==> src/rtl/wisc_pkg.sv <==
// Shared constants and state encoding for the WiscSP13 program-counter control stage.
package wisc_pkg;

  localparam int ADDR_W = 16;
  localparam logic [ADDR_W-1:0] RESET_PC   = 16'h0000;
  localparam logic [ADDR_W-1:0] EXC_VECTOR = 16'h0002;

  typedef enum logic [1:0] {
    RUN    = 2'd0,
    EXC    = 2'd1,
    HALTED = 2'd2
  } pc_state_t;

endpackage

==> src/rtl/dff_en.sv <==
// Width-parameterised register with synchronous active-high reset and load enable.
module dff_en #(
  parameter int              W       = 1,
  parameter logic [W-1:0]    RST_VAL = '0
) (
  input  logic         clk,
  input  logic         rst,
  input  logic         en,
  input  logic [W-1:0] d,
  output logic [W-1:0] q
);

  always_ff @(posedge clk) begin
    if (rst) begin
      q <= RST_VAL;
    end else if (en) begin
      q <= d;
    end
  end

endmodule

==> src/rtl/pc_ctrl.sv <==
// Next-PC selection, EPC save/restore and RUN/EXC/HALTED tracking for the unpipelined core.
// Handshake: none; stall=1 means the cycle is not consumed and its strobes are dropped.
module pc_ctrl
  import wisc_pkg::*;
(
  input  logic              clk,
  input  logic              rst,
  input  logic              stall,
  input  logic              branch_sel,
  input  logic              is_branch,
  input  logic              is_jump,
  input  logic              jump_reg,
  input  logic [ADDR_W-1:0] imm,
  input  logic [ADDR_W-1:0] reg_target,
  input  logic              halt,
  input  logic              siic,
  input  logic              rti,
  output logic [ADDR_W-1:0] pc,
  output logic [ADDR_W-1:0] pc_plus2,
  output logic [ADDR_W-1:0] epc,
  output logic              halted,
  output logic              err,
  output logic [1:0]        dbg_state
);

  logic [ADDR_W-1:0] pc_q, pc_d, epc_q, epc_d, rel_target;
  logic [1:0]        state_raw_q;
  pc_state_t         state_q, state_d;
  logic              active, multi, bad, err_d, err_q;
  logic [2:0]        n_strobes;

  assign state_q    = pc_state_t'(state_raw_q);
  assign pc_plus2   = pc_q + ADDR_W'(2);
  assign rel_target = pc_plus2 + imm;
  assign active     = !stall && (state_q != HALTED);
  assign n_strobes  = 3'(halt) + 3'(siic) + 3'(rti) + 3'(jump_reg) + 3'(is_jump) + 3'(is_branch);
  assign multi      = (n_strobes > 3'd1);

  always_comb begin
    state_d = state_q;
    pc_d    = pc_plus2;
    epc_d   = epc_q;
    bad     = multi;
    if (halt) begin
      pc_d    = pc_q;
      state_d = HALTED;
    end else if (siic) begin
      if (state_q == EXC) begin
        bad = 1'b1;
      end else begin
        epc_d   = pc_plus2;
        pc_d    = EXC_VECTOR;
        state_d = EXC;
      end
    end else if (rti) begin
      if (state_q == EXC) begin
        pc_d    = epc_q;
        state_d = RUN;
      end else begin
        bad = 1'b1;
      end
    end else if (jump_reg) begin
      pc_d = reg_target;
    end else if (is_jump) begin
      pc_d = rel_target;
    end else if (is_branch && branch_sel) begin
      pc_d = rel_target;
    end
    // err is a pulse: any non-active cycle (stall or HALTED) drives it low.
    err_d = active && bad;
  end

  dff_en #(.W(ADDR_W), .RST_VAL(RESET_PC)) u_pc_reg (
    .clk(clk), .rst(rst), .en(active), .d(pc_d), .q(pc_q)
  );

  dff_en #(.W(ADDR_W), .RST_VAL('0)) u_epc_reg (
    .clk(clk), .rst(rst), .en(active), .d(epc_d), .q(epc_q)
  );

  dff_en #(.W(2), .RST_VAL(RUN)) u_state_reg (
    .clk(clk), .rst(rst), .en(active), .d(state_d), .q(state_raw_q)
  );

  dff_en #(.W(1), .RST_VAL(1'b0)) u_err_reg (
    .clk(clk), .rst(rst), .en(1'b1), .d(err_d), .q(err_q)
  );

  assign pc        = pc_q;
  assign epc       = epc_q;
  assign err       = err_q;
  assign halted    = (state_q == HALTED);
  assign dbg_state = state_raw_q;

endmodule

==> config.mk <==
export PLATFORM = ihp-sg13g2
export DESIGN_NAME = pc_ctrl
export DESIGN_NICKNAME = d
export VERILOG_FILES = /design/src/rtl/wisc_pkg.sv /design/src/rtl/dff_en.sv /design/src/rtl/pc_ctrl.sv
export SDC_FILE = /design/constraint.sdc
export NUM_CORES = 1
export LEC_CHECK = 0
export BUFFER_PORTS_ARGS = -buffer_cell sg13g2_buf_2
export CORE_ASPECT_RATIO = 0.5
export CORE_MARGIN = 25
export CORE_UTILIZATION = 40
export DETAILED_ROUTE_END_ITERATION = 10
export GPL_TIMING_DRIVEN = 1
export PLACE_DENSITY_LB_ADDON = 0.08
export SYNTH_ARGS = -nofsm -noshare
export SYNTH_HDL_FRONTEND = slang
export SYNTH_HIERARCHICAL = 1
export SYNTH_SLANG_ARGS = --single-unit
export TNS_END_PERCENT = 10
==> constraint.sdc <==
create_clock -name clk -period 4.1 [get_ports clk]
set_input_delay 0.615 -clock clk [delete_from_list [all_inputs] [get_ports clk]]
set_output_delay 0.615 -clock clk [all_outputs]
set_load 0.05 [all_outputs]
==> results of run 1 <==
==> registers in the layout, indices dropped and copies added, names as in the netlist <==
name           cells
u_err_reg/q        1
u_epc_reg/q       16
u_pc_reg/q        16
u_state_reg/q      2
==> logic make-up (layout without fill, tap and decap cells) <==
group | Yosys count | count (layout) | share of synthesized area (%)
AO/OA/AOI/OAI | 176 | 176 | 25.45
XOR/XNOR | 35 | 35 | 7.036
buffers and inverters | 83 | 194 | 10.20
flip-flops | 35 | 35 | 23.74
multiplexers | 11 | 11 | 2.764
other | 5 | 37 | 0.5025
AND/OR/NAND/NOR | 257 | 257 | 30.30
==> metal layers <==
metal   track usage (%)  vias to the layer above  routed length [um]
Metal5                0                        -                  10
Metal4                0                        5                 353
Metal3            14.00                       74               10030
Metal2            16.42                     1969                9701
Metal1                -                     2319                   -
==> worst paths after layout <==
path	start	cells past startpoint	slack, ns	end
max	imm[0]	18	0.60	u_pc_reg/q[15]
min	u_pc_reg/q[14]	2	0.33	u_pc_reg/q[14]
max reg2reg	u_pc_reg/q[1]	18	0.67	u_pc_reg/q[15]
min reg2reg	u_pc_reg/q[14]	2	0.33	u_pc_reg/q[14]
==> critical path, stage by stage <==
cell	delay [ns]
buf_2	0.07
nand3_1	0.10
a21o_1	0.13
a221oi_1	0.34
or2_2	0.19
a221oi_1	0.16
a221oi_1	0.27
nand4_1	0.26
nand4_1	0.09
nand4_1	0.22
a221oi_1	0.31
or3_1	0.19
nand3_1	0.09
a21o_1	0.14
and4_1	0.10
nor4_2	0.13
nand2_1	0.08
a21oi_1	0.07
==> layout by cell type (no fill, tap or decap), types with 2 or more instances in the layout <==
master    netlist  layout
nor2b_1         4       4
or3_1           2       2
and3_1          4       4
nor3_1         15      15
xor2_1          4       4
xnor2_1        31      31
nand2b_1       42      42
a21o_1         12      12
a21oi_1        50      50
nand3b_1        2       2
nand3_1        17      17
nor2_1         48      48
nor2_2          2       2
buf_1          23      54
inv_1          31      36
inv_2           2       2
a21oi_2        21      21
buf_2          11      93
o21ai_1        71      71
tiehi           5      37
dfrbpq_1       35      35
nand2_1        90      90
buf_8           6       9
a221oi_1       12      12
or4_1           3       3
a22oi_1        10      10
or2_2           2       2
nor4_1          5       5
nand4_1        11      11
mux2_1         11      11
and2_1          5       5
==> stage by stage <==
stage	worst slack [ns]	utilization (%)
final	0.5964	48.82
after global routing	0.3122	48.82
after CTS	0.5967	48.82
after detailed placement	0.4032	47.42
after global placement	0.4926	47.42
after floorplan	0.8956	-
==> power by group <==
| part | internal, W | switching, W |
|---|---|---|
| clock network | 0.000165 | 0.000120 |
| logic | 0.0000823 | 0.000146 |
| registers | 0.000474 | 0.00000831 |
==> area by class of cell <==
type / instances / area, um^2
clock buffer: 9 / 212.3
clock inverter: 5 / 27.22
fill: 1129 / 8782
inverter: 33 / 183.3
multi-input combinational: 479 / 4734
sequential: 35 / 1715
tie: 37 / 268.5
timing repair buffer: 147 / 1236
==> results.cfg, run 1 <==
[run_status]
status = complete, no violations

[clocking]
cts_sinks = 35
insertion_delay_ns = 0.19
path_clk_slew_ns = 0.04
htreeDepth = 3
cts_resized = 0
hold_buffers = 0
cts_inserted_buffers = 9
cts_tree = built
post-cts-setup-buffers = 0
clock_path_buffers = 2
root_buffer = buf_8

[sta]
tightest_slew_ns = 0.4542
skew_ns = 0.008449
fin_crit_ns = 3.504
hold_viol_final = 0
drv_fanout = 0
setup_viol = 0
maxSlewViolCount = 0
fmax_mhz = 285.4
maxSlewHeadroom_pct = 81.89
holdWs_ns = 0.3277
fin_setup_tns_ns = 0
fin_crit_sh_pct = 85.45
rsz0062_at_grt = no

[floorplanning]
die_area_um2 = 34800
start_util_pct = 42.09
die-height_um = 145.0
num_rows = 24
top_level_ports = 94
die_w_um = 240.0
well_tap_count = 0
coreArea_um2 = 17160

[route]
vias = 4367
drc = 0
drt_iter0_markers = 244
routedWlPerCell_um = 26.97
vias_per_cell = 5.862
ant_nets = 0
dr.pass1.iters = 4
wirelength_um = 20090

[power_and_ir_drop]
peakVddDrop_mv = 2.304
power.total_w = 0.0009961
p_per_area_nw_per_um2 = 118.9
p_leak_nw = 570.5

[logic_synthesis]
synth_area_leaders = dfrbpq_1 (24%), nand2_1 (9.0%), o21ai_1 (8.9%)
synthesis.area_um2 = 7221
seq_area_frac_synth_pct = 23.74
synth_flop_cell = dfrbpq_1
ys_warn_count = 7
synth.largest_area_cell = dfrbpq_1
avgSynthCellArea_um2 = 12.00
ys_types = 37
synth_most_common_cell = nand2_1
ys_ff_latch = 35
ys_top_cells_by_count = nand2_1 (90), o21ai_1 (71), a21oi_1 (50)
synth_cells = 602
synth_top_area_share_pct = 23.74

[place]
place_area_um2 = 8136
place.port_buffers = 93
dpl.hpwl_um = 16500
dp_cells = 731
place.gp.congestion = 0.4868

[global_route]
overflow = 0
track_usage_pct = 7.555
grt_pass1_wl_um = 30500
grt_pass1_vias = 4471
grt_max_degree = 9
grt_antenna_before_repair = 0

[worst_setup_path]
required_ns = 4.16
cp_max_fo = 5
end_kind = register
critPathArrivalTime_ns = 3.56
cp-start-kind = primary input
critPathKind = primary input to register

[cells_and_area]
layout-drive-gt1-share_pct = 17.72
nets = 784
antenna_cells = 0
fin_cells = 745
final_area_um2 = 8375
syn2layout_area_growth_pct = 15.98

[min_path]
hp-class = register to register

[job]
drv_cap = 0
Power figures use the tool's default switching activity.
==> run 2, diff against run 1 <==
CORE_UTILIZATION = 38   (was 40)
==> results.cfg, run 2 (synthesis gave the netlist of run 1 again) <==
[clocking]
cts_sinks = 35
cts_resized = 0
cts_tree = built
cts_inserted_buffers = 9
root_buffer = buf_8
htreeDepth = 3
post-cts-setup-buffers = 0
insertion_delay_ns = 0.18
clock_path_buffers = 2
hold_buffers = 0
path_clk_slew_ns = 0.03

[floorplanning]
start_util_pct = 39.31
num_rows = 25
die_w_um = 245.0
die-height_um = 147.5
coreArea_um2 = 18370
top_level_ports = 94
well_tap_count = 0
die_area_um2 = 36120

[cells_and_area]
antenna_cells = 0
layout-drive-gt1-share_pct = 17.77
nets = 782
nFillCells = 1247
fin_util_pct = 45.51
mostFrequentLayoutCell = buf_2
regArea_um2 = 1715
fin_cells = 743
syn2layout_area_growth_pct = 15.78
layout_common_cells = buf_2 (93), nand2_1 (90), o21ai_1 (71)
top_regs = u_epc_reg/q x16, u_pc_reg/q x16, u_state_reg/q x2
multi_input_area_um2 = 4734
final_area_um2 = 8361

[worst_setup_path]
critPathArrivalTime_ns = 3.66
reg2reg_depth = 17
cp_max_fo = 5
critPathKind = primary input to register
required_ns = 4.15
cp-start-kind = primary input
end_kind = register

[run_status]
status = complete, no violations

[sta]
drv_fanout = 0
maxSlewHeadroom_pct = 82.12
fin_setup_tns_ns = 0
maxSlewViolCount = 0
setup_slack_ns = 0.4939
fin_crit_sh_pct = 87.95
hold_viol_final = 0
fin_crit_ns = 3.606
tightest_slew_ns = 0.4483
rsz0062_at_grt = no
skew_ns = 0.004452
fmax_mhz = 277.3
setup_viol = 0

[power_and_ir_drop]
p_sw_w = 0.0002715
p_per_area_nw_per_um2 = 118.8
peakVddDrop_mv = 1.923
internal_power_w = 0.0007211
p_seq_share_pct = 48.6
comb_power_share_pct = 22.9
p_leak_nw = 641.5
netSwitchingFraction_pct = 27.34
p_clk_share_pct = 28.4

[min_path]
hp-class = register to register
hold_depth = 2

[global_route]
grt_max_degree = 9
grt_antenna_before_repair = 0
grt_pass1_wl_um = 30790
track_usage_pct = 7.419
overflow = 0
grt_pass1_vias = 4468

[route]
drc = 0
metal2Wirelength_um = 9868
routedWlPerCell_um = 27.41
dr_wl_metal4_um = 356
wirelength_um = 20360
dr.pass1.iters = 4
ant_nets = 0
vias = 4353
drt_iter0_markers = 256
vias_per_cell = 5.859
wl_metal3_um = 10140

[place]
place.port_buffers = 93
dp_cells = 729
pre_cts_ws_ns = 0.3872
dpl.hpwl_um = 16560
place_area_um2 = 8121
place.gp.congestion = 0.4790

[job]
drv_cap = 0
[run 2: changes by cell type in the layout (fill, tap and decap cells not counted)]
cell   before  now
buf_1      54   52
[run 2: critical path, cell delays in order]
cell and delay, ns:
buf_2 0.07, nand3_1 0.11, a21o_1 0.13, a221oi_1 0.37
or2_2 0.20, a221oi_1 0.15, a221oi_1 0.26, nand4_1 0.29
nand4_1 0.09, nand4_1 0.24, a221oi_1 0.31, or3_1 0.19
nand3_1 0.10, a21o_1 0.15, and4_1 0.10, nor4_2 0.13
nand2_1 0.08, a21oi_1 0.06
[run 2: final timing paths]
| path | start | slack (ns) | end |
|---|---|---|---|
| min | u_pc_reg/q[14] | 0.34 | u_pc_reg/q[14] |
| max | imm[0] | 0.49 | u_pc_reg/q[15] |
| min reg2reg | u_pc_reg/q[14] | 0.34 | u_pc_reg/q[14] |
| max reg2reg | u_pc_reg/q[2] | 0.74 | u_pc_reg/q[15] |
[run 2: power groups by stage]
stage	Combinational, W	Sequential, W	Clock [W]
6_report	0.000228	0.000483	0.000282
5_1_grt	0.000249	0.000484	0.000304
4_1_cts	0.000227	0.000483	0.000289
3_5_place_dp	0.000225	0.000487	0
3_3_place_gp	0.000225	0.000487	0
2_1_floorplan	0.000154	0.000499	0
[run 2: area by class of cell]
| class | count | share of cell area (%) |
|---|---|---|
| clock buffer | 9 | 2.539 |
| clock inverter | 5 | 0.3255 |
| inverter | 33 | 2.192 |
| multi-input combinational | 479 | 56.62 |
| sequential | 35 | 20.51 |
| tie | 37 | 3.212 |
| timing repair buffer | 145 | 14.61 |
[run 2: metrics by stage]
step	total power [W]	hold WS [ns]
2_1_floorplan	0.0006531	0.4370
3_3_place_gp	0.0007117	0.3169
3_5_place_dp	0.0007127	0.3289
4_1_cts	0.0009984	0.3391
5_1_grt	0.001037	0.3513
6_report	0.0009933	0.3361
[run 2: routing by layer]
| metal | global-route usage (%) | up-vias | share of wire (%) |
|---|---|---|---|
| Metal5 | 0 | - | 0 |
| Metal4 | 0 | 2 | 1.7 |
| Metal3 | 13.52 | 64 | 50 |
| Metal2 | 16.45 | 1970 | 48 |
| Metal1 | - | 2317 | - |
==> run 3, diff against run 2 <==
PLACE_DENSITY = 0.59   (was unset)
PLACE_DENSITY_LB_ADDON = unset   (was 0.08)
==> results.cfg, run 3 (synthesis gave the netlist of run 1 again) <==
[run_status]
status = complete, no violations

[power_and_ir_drop]
p_sw_w = 0.0002720
peakVddDrop_mv = 1.404
comb_power_share_pct = 22.8
p_leak_nw = 644.7
p_clk_share_pct = 28.7
netSwitchingFraction_pct = 27.36
power.total_w = 0.0009940
p_seq_share_pct = 48.5
internal_power_w = 0.0007213
p_per_area_nw_per_um2 = 118.9

[worst_setup_path]
crit_chain = buf_2 -> nand3_1 -> a21o_1 -> a221oi_1 -> or2_2 -> a221oi_1 -> a221oi_1 -> nand4_1 -> nand4_1 -> nand4_1 -> a221oi_1 -> or3_1 -> nand3_1 -> a21o_1 -> and4_1 -> nor4_2 -> nand2_1 -> a21oi_1
critPathArrivalTime_ns = 3.58
cp_max_fo = 5
cp_slowest_cell = a221oi_1
critPathKind = primary input to register
required_ns = 4.16
crit_top_cell = a221oi_1
slowest_delay_ns = 0.33
cp-start-kind = primary input
end_kind = register
r2r_start = u_pc_reg/q[1]
critPathLaunch = imm[0]

[sta]
rsz0062_at_grt = no
fin_crit_ns = 3.517
setup_slack_ns = 0.5827
fin_setup_tns_ns = 0
setup_viol = 0
maxSlewViolCount = 0
maxSlewHeadroom_pct = 82.00
drv_fanout = 0
hold_viol_final = 0
fin_crit_sh_pct = 85.79
tightest_slew_ns = 0.4512
fmax_mhz = 284.3
skew_ns = 0.009035

[global_route]
track_usage_pct = 7.216
grt_antenna_before_repair = 0
overflow = 0
grt_pass1_wl_um = 29880
grt_pass1_vias = 4362
grt_max_degree = 9

[clocking]
clock_path_buffers = 2
post-cts-setup-buffers = 0
insertion_delay_ns = 0.18
root_buffer = buf_8
cts_sinks = 35
cts_resized = 0
htreeDepth = 3
cts_tree = built
cts_inserted_buffers = 9
hold_buffers = 0
path_clk_slew_ns = 0.04

[floorplanning]
start_util_pct = 39.31
coreArea_um2 = 18370
top_level_ports = 94
die_area_um2 = 36120
num_rows = 25
well_tap_count = 0
die_w_um = 245.0
die-height_um = 147.5

[place]
place_area_um2 = 8121
dpl.hpwl_um = 16390
pre_cts_ws_ns = 0.4224
place.port_buffers = 93
place.gp.congestion = 0.4844

[min_path]
hp-class = register to register
worstHoldStart = u_pc_reg/q[7]

[cells_and_area]
layout-drive-gt1-share_pct = 17.77
top_regs = u_epc_reg/q x16, u_pc_reg/q x16, u_state_reg/q x2
nets = 782
nFillCells = 1230
layout_common_cells = buf_2 (93), nand2_1 (90), o21ai_1 (71)
antenna_cells = 0
final_area_um2 = 8361
syn2layout_area_growth_pct = 15.78
mostFrequentLayoutCell = buf_2
fin_util_pct = 45.51

[route]
drc = 0
vias = 4328
vias_per_cell = 5.825
dr.pass1.iters = 4
drt_iter0_markers = 313
routedWlPerCell_um = 26.85
wirelength_um = 19950
ant_nets = 0

[job]
drv_cap = 0
[run 3: cell counts in the layout (fill, tap and decap cells not counted)]
Identical to the previous run, type by type.
[run 3: area by class of cell]
type                       count  area (um^2)  area share [%]
inverter                      33        183.3           2.192
clock inverter                 5        27.22          0.3255
timing repair buffer         145         1221           14.61
clock buffer                   9        212.3           2.539
multi-input combinational    479         4734           56.62
tie                           37        268.5           3.212
sequential                    35         1715           20.51
[run 3: critical path: cells and delay by family]
kind            cells  cell delay, ns
buf+inv             1            0.07
simple gates       10            1.51
compound gates      7            1.36
[run 3: per-stage QoR]
stage | instances | hold slack [ns]
final | 743 | 0.3381
after global routing | 743 | 0.3561
after CTS | 743 | 0.3398
after detailed placement | 729 | 0.3308
after global placement | 729 | 0.3251
after floorplan | 634 | 0.4370
[run 3: layer usage]
metal,global-route usage [%],wire (um)
Metal3,12.83,9696
Metal5,0,0
Metal2,16.41,9774
Metal4,0,476
[run 3: power by group through the flow]
stage	combinational, W	sequential [W]	clock [W]
after floorplan	0.000154	0.000499	0
after global placement	0.000224	0.000486	0
after detailed placement	0.000225	0.000486	0
after CTS	0.000226	0.000482	0.000291
after global routing	0.000248	0.000483	0.000307
final	0.000227	0.000482	0.000285
[run 3: final timing paths]
kind,endpoint,slack [ns],cells after the start
max reg2reg,u_pc_reg/q[15],0.64,18
min reg2reg,u_pc_reg/q[7],0.34,2
max,u_pc_reg/q[15],0.58,18
min,u_pc_reg/q[7],0.34,2
